### src/rtl/beep_pkg.sv
// Shared types and chime timing constants for the beeper scheduler.
// Chime decode works directly on packed BCD {tens, units} bytes.
package beep_pkg;

    typedef enum logic [1:0] {
        IDLE,
        RING,
        SNOOZE
    } state_t;

    // One decision per cycle; the FSM and the countdown both act on it.
    typedef enum logic [3:0] {
        ACT_HOLD,
        ACT_CHIME,
        ACT_START,
        ACT_ABORT,
        ACT_SNOOZE,
        ACT_RING_TICK,
        ACT_RING_END,
        ACT_SNOOZE_TICK,
        ACT_RERING
    } action_t;

    typedef struct packed {
        logic b512;
        logic b1k;
    } tones_t;

    localparam logic [7:0] CHIME_MIN = 8'h59;
    localparam logic [7:0] TOP_MIN   = 8'h00;
    localparam logic [7:0] TOP_SEC   = 8'h00;
    localparam int         NUM_PIPS  = 4;
    localparam logic [7:0] PIP_SEC [NUM_PIPS] = '{8'h50, 8'h52, 8'h54, 8'h58};

    function automatic tones_t chime_tones(input logic [7:0] mm, input logic [7:0] ss);
        tones_t t;
        t.b512 = 1'b0;
        if (mm == CHIME_MIN) begin
            for (int i = 0; i < NUM_PIPS; i++) begin
                if (ss == PIP_SEC[i]) t.b512 = 1'b1;
            end
        end
        t.b1k = (mm == TOP_MIN) && (ss == TOP_SEC);
        return t;
    endfunction

endpackage

### src/rtl/sec_countdown.sv
// Loadable seconds down-counter shared by the RING and SNOOZE episodes.
// expire flags the tick that consumes the last remaining second.
module sec_countdown #(
    parameter int WIDTH = 9
) (
    input  logic             clk,
    input  logic             rst,
    input  logic             load,
    input  logic [WIDTH-1:0] load_val,
    input  logic             tick,
    output logic             expire
);

    logic [WIDTH-1:0] count;

    // NOTE: sequential state uses non-blocking assignments so every register samples pre-edge values.
    always_ff @(posedge clk) begin
        if (rst) begin
            count <= '0;
        end else if (load) begin
            count <= load_val;
        end else if (tick && count != '0) begin
            count <= count - WIDTH'(1);
        end
    end

    assign expire = tick && (count == WIDTH'(1));

endmodule

### src/rtl/beep_scheduler.sv
// Arbitrates the beeper between the hourly chime and the alarm ring/snooze cycle.
// Tone enables, alarm_active and snooze_used are all registered.
module beep_scheduler
    import beep_pkg::*;
#(
    parameter int RING_SEC   = 60,
    parameter int SNOOZE_SEC = 300,
    parameter int MAX_SNOOZE = 3
) (
    input  logic       clk,
    input  logic       rst,
    input  logic       tick_1hz,
    input  logic [3:0] sec1,
    input  logic [3:0] sec2,
    input  logic [3:0] min1,
    input  logic [3:0] min2,
    input  logic [3:0] hour1,
    input  logic [3:0] hour2,
    input  logic [3:0] asec1,
    input  logic [3:0] asec2,
    input  logic [3:0] amin1,
    input  logic [3:0] amin2,
    input  logic [3:0] ahour1,
    input  logic [3:0] ahour2,
    input  logic       alarm_on,
    input  logic       snooze_btn,
    input  logic       stop_btn,
    output logic       beep512Hz,
    output logic       beep1kHz,
    output logic       alarm_active,
    output logic [1:0] snooze_used
);

    localparam int             CW          = $clog2(((RING_SEC > SNOOZE_SEC) ? RING_SEC : SNOOZE_SEC) + 1);
    localparam logic [CW-1:0]  RING_LOAD   = CW'(RING_SEC);
    localparam logic [CW-1:0]  SNOOZE_LOAD = CW'(SNOOZE_SEC);
    localparam logic [1:0]     SNOOZE_CAP  = 2'(MAX_SNOOZE);

    state_t        state;
    action_t       act;
    tones_t        chime;
    logic          expire;
    logic          alarm_match;
    logic          snooze_ok;
    logic          cd_load;
    logic [CW-1:0] cd_load_val;

    assign alarm_match = alarm_on &&
        ({hour1, hour2, min1, min2, sec1, sec2} == {ahour1, ahour2, amin1, amin2, asec1, asec2});
    assign chime     = chime_tones({min1, min2}, {sec1, sec2});
    assign snooze_ok = (snooze_used < SNOOZE_CAP);

    // Priority: disarm/stop > snooze > tick; a button that acts swallows the tick.
    // NOTE: every always_comb output gets a default first so no latch is inferred.
    always_comb begin
        act = ACT_HOLD;
        case (state)
            IDLE: begin
                if (tick_1hz) act = alarm_match ? ACT_START : ACT_CHIME;
            end
            RING: begin
                if (!alarm_on || stop_btn)       act = ACT_ABORT;
                else if (snooze_btn && snooze_ok) act = ACT_SNOOZE;
                else if (tick_1hz)               act = expire ? ACT_RING_END : ACT_RING_TICK;
            end
            SNOOZE: begin
                if (!alarm_on || stop_btn) act = ACT_ABORT;
                else if (tick_1hz)         act = expire ? ACT_RERING : ACT_SNOOZE_TICK;
            end
            default: act = ACT_ABORT;
        endcase
    end

    always_comb begin
        cd_load     = 1'b1;
        cd_load_val = '0;
        case (act)
            ACT_START, ACT_RERING: cd_load_val = RING_LOAD;
            ACT_SNOOZE:            cd_load_val = SNOOZE_LOAD;
            ACT_ABORT:             cd_load_val = '0;
            default:               cd_load     = 1'b0;
        endcase
    end

    sec_countdown #(.WIDTH(CW)) u_countdown (
        .clk      (clk),
        .rst      (rst),
        .load     (cd_load),
        .load_val (cd_load_val),
        .tick     (tick_1hz),
        .expire   (expire)
    );

    always_ff @(posedge clk) begin
        if (rst) begin
            state        <= IDLE;
            beep512Hz    <= 1'b0;
            beep1kHz     <= 1'b0;
            alarm_active <= 1'b0;
            snooze_used  <= 2'd0;
        end else begin
            case (act)
                ACT_CHIME, ACT_SNOOZE_TICK: begin
                    beep512Hz <= chime.b512;
                    beep1kHz  <= chime.b1k;
                end
                ACT_START, ACT_RERING: begin
                    state        <= RING;
                    beep512Hz    <= 1'b0;
                    beep1kHz     <= 1'b1;
                    alarm_active <= 1'b1;
                    if (act == ACT_START) snooze_used <= 2'd0;
                end
                ACT_SNOOZE: begin
                    state       <= SNOOZE;
                    beep512Hz   <= 1'b0;
                    beep1kHz    <= 1'b0;
                    snooze_used <= snooze_used + 2'd1;
                end
                ACT_ABORT: begin
                    state        <= IDLE;
                    beep512Hz    <= 1'b0;
                    beep1kHz     <= 1'b0;
                    alarm_active <= 1'b0;
                    snooze_used  <= 2'd0;
                end
                ACT_RING_END: begin
                    // The timeout tick is a normal tick, so the chime for that second applies.
                    state        <= IDLE;
                    beep512Hz    <= chime.b512;
                    beep1kHz     <= chime.b1k;
                    alarm_active <= 1'b0;
                    snooze_used  <= 2'd0;
                end
                default: ;
            endcase
        end
    end

endmodule

### config.mk
export PLATFORM = ihp-sg13g2
export DESIGN_NAME = beep_scheduler
export DESIGN_NICKNAME = d
export VERILOG_FILES = /design/src/rtl/beep_pkg.sv /design/src/rtl/sec_countdown.sv /design/src/rtl/beep_scheduler.sv
export SDC_FILE = /design/constraint.sdc
export NUM_CORES = 1
export LEC_CHECK = 0
export BUFFER_PORTS_ARGS = -buffer_cell sg13g2_buf_4
export CAP_MARGIN = 25
export CORE_MARGIN = 22
export CORE_UTILIZATION = 45
export CTS_BUF_LIST = sg13g2_buf_16
export DETAILED_ROUTE_END_ITERATION = 7
export GPL_ROUTABILITY_DRIVEN = 0
export PLACE_DENSITY = 0.74
export SLEW_MARGIN = 20
export SYNTH_ARGS = -nofsm -noshare
export SYNTH_HDL_FRONTEND = slang
export SYNTH_SLANG_ARGS = --single-unit
### constraint.sdc
create_clock -name clk -period 2 [get_ports clk]
set_input_delay 0.3 -clock clk [delete_from_list [all_inputs] [get_ports clk]]
set_output_delay 0.3 -clock clk [all_outputs]
set_load 0.1 [all_outputs]
==> impl_metrics.py, run 1 <==
metrics = {
    "pwr": {
        "p_comb_share_pct": 28.1,
        "internal-power_mw": 1.11,
        "seq_power_share_pct": 39.5,
        "switching_share_pct": 24.2,
        "vdd_drop_max_mv": 2.59,
        "p_leak_nw": 116,
        "clockPowerShare_pct": 32.5,
        "p_sw_mw": 0.354,
        "power_density_nw_per_um2": 415,
    },
    "logic_synthesis": {
        "seq_area_frac_synth_pct": 33.3,
        "synth.distinct_cells": 26,
        "ys_ff_latch": 16,
        "yosys.area.top_type": "dfrbpq_1",
        "netlist_area_sq_um": 2350,
        "synth-main-ff-cell": "dfrbpq_1",
        "synth_top_area_share_pct": 33.3,
        "ys.warnings.count": 1,
        "avgSynthCellArea_sq_um": 13.8,
        "synthTopCellsByCount": "25 x xnor2_1, 16 x dfrbpq_1, 16 x nand2_1",
        "ys_top_cells_by_area": "dfrbpq_1 33%, xnor2_1 15%, nand4_1 5.6%",
        "yosysMostFrequentCell": "xnor2_1",
        "syn_inst": 171,
    },
    "floorplanning": {
        "dieArea_sq_um": 13500,
        "initial_core_util_pct": 48.0,
        "core_area_sq_um": 4900,
        "ioPinCount": 59,
        "die_y_microns": 116,
        "die_x_microns": 116,
        "rows": 18,
        "nWellTaps": 0,
    },
    "route": {
        "initialDrtViolationCount": 81,
        "antenna_left": 0,
        "num_vias": 1427,
        "first_pass_iters": 4,
        "wl_per_cell_microns": 26.1,
        "postRouteWirelength_microns": 6450,
        "via_per_inst": 5.78,
        "drc": 0,
    },
    "timing": {
        "hold_violations": 0,
        "finalCritPeriodShare_pct": 72.2,
        "fmax_mhz": 692,
        "skew_ns": 0.00233,
        "slew_headroom_pct": 88.0,
        "rsz0062_at_grt": "no",
        "timing.final.max_slew_violations": 0,
        "drv_fanout": 0,
        "period_needed_ns": 1.44,
        "fin_tns_setup_ns": 0,
        "worst_slew_pin_slew_ns": 0.300,
        "setup_violations": 0,
    },
    "setup_path": {
        "worst_r2r_path_depth": 6,
        "arrival_ns": 1.45,
        "r2r_end": "u_countdown.count[5]",
        "cp_data_required_time_ns": 2.00,
        "cp-start-kind": "register",
        "cp_max_fo": 6,
        "cp-end-kind": "register",
        "critPathKind": "register to register",
        "reg2reg_from": "u_countdown.count[3]",
        "rrSetupSlack_ns": 0.56,
    },
    "min_path": {
        "min_path_type": "register to register",
        "holdCritStartpoint": "beep512Hz",
        "holdPathStages": 2,
        "holdPathEnd": "beep512Hz",
    },
    "clocking": {
        "cts_sinks": 16,
        "clkTransAtPathRegs_ns": 0.02,
        "insertion_delay_ns": 0.13,
        "clk_root_buffer_cell": "buf_16",
        "ctsResizeCount": 0,
        "numCtsBuffers": 5,
        "htree_num_levels": 2,
        "cts_hold_buf": 0,
        "clock_path_buffers": 2,
        "post-cts-setup-buffer-count": 0,
        "tritoncts": "built",
    },
    "final_layout": {
        "nNetsFinal": 303,
        "antenna_cells": 0,
        "multiInputGateArea_sq_um": 1510,
        "n_fill_cell": 234,
        "final_cells": 247,
        "register_area_sq_um": 784,
        "final_util_pct": 71.8,
        "syn2layout_area_growth_pct": 49.4,
        "drive_gt1_share_pct": 27.1,
    },
    "global_route": {
        "grt.overflow.total": 0,
        "grt_pass1_wl_microns": 10400,
        "grt_max_degree": 9,
        "track_usage_pct": 6.88,
        "grt_antenna_before_repair": 0,
        "grt_pass1_vias": 1514,
    },
    "run": {
        "cap_violations": 0,
    },
    "status": {
        "status": "complete, no violations",
    },
    "place": {
        "place_inst": 242,
        "dp_hpwl_microns": 5680,
        "io_buffers": 58,
    },
}
## registers in the layout, summed over array words and instances, names as in the netlist
name               flops
u_countdown.count      9
snooze_used            2
beep1kHz               1
beep512Hz              1
alarm_active           1
state                  2
## how the worst max path moves through the flow
stage	startpoint	to	slack [ns]
finish	u_countdown.count[3]	u_countdown.count[5]	0.56
global route	u_countdown.count[3]	u_countdown.count[5]	0.43
CTS	u_countdown.count[3]	u_countdown.count[5]	0.58
detailed placement	min2[0]	u_countdown.count[4]	0.50
global placement	hour2[1]	u_countdown.count[8]	0.57
floorplan	snooze_used[0]	beep1kHz	0.68
## layout make-up
| type | count | share of cell area [%] |
|---|---|---|
| inverters | 5 | 0.774 |
| repair buffers | 59 | 24.1 |
| clock buffers | 5 | 6.45 |
| tie cells | 16 | 3.30 |
| multi-input cells | 146 | 43.0 |
| flip-flops and latches | 16 | 22.3 |
## power groups by stage
stage / clock (mW) / combinational (mW) / sequential (mW)
after floorplan: 0 / 0.287 / 0.570
after global placement: 0 / 0.392 / 0.575
after detailed placement: 0 / 0.404 / 0.579
after CTS: 0.483 / 0.406 / 0.576
after global routing: 0.495 / 0.449 / 0.580
final: 0.474 / 0.410 / 0.576
## logic make-up (layout without fill, tap and decap cells)
group           after synthesis  after routing  synth area share, %
other cells                   1             16                0.308
xor+xnor                     28             28                 17.3
simple gates                 89             89                 35.2
buf+inv                       8             69                 2.08
compound gates               29             29                 11.8
flops                        16             16                 33.3
## critical path, stage by stage, from the launching register on
cell      delay, ns
dfrbpq_1       0.21
nor4_2         0.26
nand4_1        0.34
nor2_2         0.18
a21oi_2        0.11
and2_1         0.14
a21oi_1        0.08
## through the flow
stage	total power, mW	worst slack (ns)	cell area, sq um	hold WS, ns
global route	1.52	0.433	3520	0.310
detailed placement	0.983	0.496	3290	0.293
global placement	0.967	0.572	3290	0.291
finish	1.46	0.556	3520	0.297
CTS	1.47	0.583	3520	0.299
floorplan	0.857	0.677	2460	0.307
## cell usage in the layout, fill, tap and decap left out
master    Yosys  routed
nor2_2        1       1
nand3_1       7       7
xnor2_1      25      25
buf_1         3       1
nand2_1      16      16
o21ai_1      10      10
nor4_2        2       2
nand2b_1      2       2
nand3b_1      3       3
nand4_1      12      12
inv_1         5       5
buf_16        0       5
nor4_1        4       4
tiehi         1      16
or2_1         3       3
a21o_1        1       1
or3_1         1       1
and2_1        4       4
buf_4         0      58
nor2_1       14      14
and4_1        1       1
nor2b_1       9       9
a21oi_1      14      14
dfrbpq_1     16      16
a22oi_1       3       3
xor2_1        3       3
a21oi_2       1       1
nor3_1       10      10
## routing by layer
layer	part of all wire (%)	vias to the layer above	wire length (microns)	GRT usage (%)
Metal1	-	752	-	-
Metal2	52	632	3350	17.7
Metal3	44	41	2860	10.7
Metal4	3.4	2	220	0
Metal5	0.22	-	14	0
Power figures use the tool's default switching activity.
==> run 2: changes to the inputs <==
Settings changed: PLACE_DENSITY 0.74 to 0.77.
Clock period 2 ns to 1.2 ns, I/O delays scaled along.
==> impl_metrics.py, run 2 (same netlist as run 1, synthesis figures left out) <==
metrics = {
    "timing": {
        "skew_ns": 0.00148,
        "worst_hold_slack_ns": 0.269,
        "slew_headroom_pct": 91.9,
        "timing.final.max_slew_violations": 0,
        "drv_fanout": 0,
        "fmax_mhz": 868,
        "fin_ws_ns": 0.0475,
        "fin_tns_setup_ns": 0,
        "finalCritPeriodShare_pct": 96.0,
        "setup_violations": 0,
        "worst_slew_pin_slew_ns": 0.202,
        "period_needed_ns": 1.15,
        "hold_violations": 0,
    },
    "pwr": {
        "vdd_drop_max_mv": 4.48,
        "internal-power_mw": 1.91,
        "p_leak_nw": 101,
        "clockPowerShare_pct": 31.5,
        "switching_share_pct": 25.6,
        "p_comb_share_pct": 31.7,
        "total_power_mw": 2.57,
        "seq_power_share_pct": 36.8,
        "power_density_nw_per_um2": 681,
        "p_sw_mw": 0.660,
    },
    "clocking": {
        "numCtsBuffers": 5,
        "insertion_delay_ns": 0.13,
        "clkTransAtPathRegs_ns": 0.02,
        "cts_hold_buf": 0,
        "clock_path_buffers": 2,
        "tritoncts": "built",
        "clk_root_buffer_cell": "buf_16",
        "cts_sinks": 16,
        "htree_num_levels": 2,
    },
    "floorplanning": {
        "dieArea_sq_um": 13500,
        "initial_core_util_pct": 48.0,
        "ioPinCount": 59,
        "nWellTaps": 0,
        "die_x_microns": 116,
        "core_area_sq_um": 4900,
        "rows": 18,
        "die_y_microns": 116,
    },
    "setup_path": {
        "max_stage_delay_ns": 0.19,
        "cp-start-kind": "register",
        "rrSetupSlack_ns": 0.05,
        "reg2reg_from": "u_countdown.count[6]",
        "cpMaxStageDelayCell": "dfrbpq_2",
        "cp_max_fo": 4,
        "r2r_end": "alarm_active",
        "critPathKind": "register to register",
        "path_cells": "nor4_2 -> nand4_1 -> buf_2 -> o21ai_1 -> a21oi_2 -> nand3b_1 -> a22oi_1",
        "path_delay_family": "simple AND/OR/NAND/NOR gates",
        "worst_r2r_path_depth": 7,
        "crit_buf_inv": 1,
        "cp-end-kind": "register",
        "arrival_ns": 1.16,
        "cp_data_required_time_ns": 1.21,
    },
    "place": {
        "pre_cts_slack_ns": -0.0848,
        "io_buffers": 58,
        "dp_hpwl_microns": 5900,
        "place_area_sq_um": 3470,
    },
    "status": {
        "status": "complete, no violations",
    },
    "min_path": {
        "holdPathStages": 3,
        "holdPathEnd": "snooze_used[1]",
        "min_path_type": "primary input to register",
        "holdCritStartpoint": "rst",
    },
    "global_route": {
        "grt_max_degree": 7,
        "track_usage_pct": 7.00,
        "grt_antenna_before_repair": 0,
        "grt_pass1_wl_microns": 10400,
        "grt.overflow.total": 0,
        "grt_pass1_vias": 1600,
    },
    "final_layout": {
        "syn2layout_area_growth_pct": 60.7,
        "final_area_sq_um": 3780,
        "drive_gt1_share_pct": 30.1,
        "largest_register_ffs": 9,
        "final_cell_mix": "58 x buf_4, 25 x xnor2_1, 23 x buf_1",
        "final_common_cell": "buf_4",
        "max_flop_register": "u_countdown.count",
        "antenna_cells": 0,
        "reg_top3": "u_countdown.count x9, snooze_used x2, state x2",
        "nNetsFinal": 329,
    },
    "route": {
        "num_vias": 1550,
        "postRouteWirelength_microns": 6780,
        "via_per_inst": 5.62,
        "wl_per_cell_microns": 24.6,
        "antenna_left": 0,
        "initialDrtViolationCount": 116,
        "first_pass_iters": 4,
        "drc": 0,
    },
    "run": {
        "cap_violations": 0,
    },
}
## run 2: changes by cell type in the layout (fill, tap and decap cells not counted), moves of 2 or more
cell / delta
buf_1: +22
buf_2: +4
a21oi_1: -3
a21oi_2: +3
dfrbpq_1: -3
dfrbpq_2: +3
inv_1: +3
nor2b_1: -2
nor2b_2: +2
## run 2: power by group through the flow
stage,clock [mW],sequential (mW),combinational [mW]
finish,0.810,0.949,0.816
global route,0.845,0.957,0.883
CTS,0.823,0.941,0.756
detailed placement,0,0.946,0.748
global placement,0,0.940,0.723
floorplan,0,0.950,0.478
## run 2: final cells by class
| cell class | count | area [sq um] |
|---|---|---|
| fill | 219 | 1120 |
| clock buffer | 5 | 227 |
| timing repair buffer | 85 | 1050 |
| clock inverter | 3 | 16.3 |
| sequential | 16 | 789 |
| tie | 16 | 116 |
| inverter | 5 | 27.2 |
| multi-input combinational | 146 | 1560 |
## run 2: worst max-delay path by stage
stage	endpoint	from	cells past startpoint	slack, ns
global route	u_countdown.count[5]	tick_1hz	8	-0.02
global placement	u_countdown.count[4]	min2[0]	7	-0.04
finish	alarm_active	u_countdown.count[6]	7	0.05
floorplan	u_countdown.count[5]	u_countdown.count[3]	6	0.03
CTS	alarm_active	u_countdown.count[4]	7	0.03
detailed placement	u_countdown.count[3]	min1[1]	8	-0.08
## run 2: metrics by stage
stage,utilization [%],instances
2_1_floorplan,-,186
3_3_place_gp,70.8,266
3_5_place_dp,70.8,266
4_1_cts,75.9,275
5_1_grt,77.2,276
6_report,77.2,276
## run 2: per-layer routing
metal	share of wire, %	GRT usage (%)	wire length (microns)
Metal5	0	0	0
Metal3	42	10.3	2840
Metal4	4.4	0.277	299
Metal2	54	18.5	3640
## run 2: worst min-delay path, delay by kind of cell
family	cells	cell delay (ns)
compound gates	1	0.03
buf+inv	1	0.08
simple gates	1	0.08
## run 2: timing repair
action / in CTS / in global routing
gates resized for setup: 0 / 13
hold endpoints to repair: 0 / 0
setup buffers: 1 / 1
setup endpoints to repair: 3 / 11
pin swaps: 1 / 8
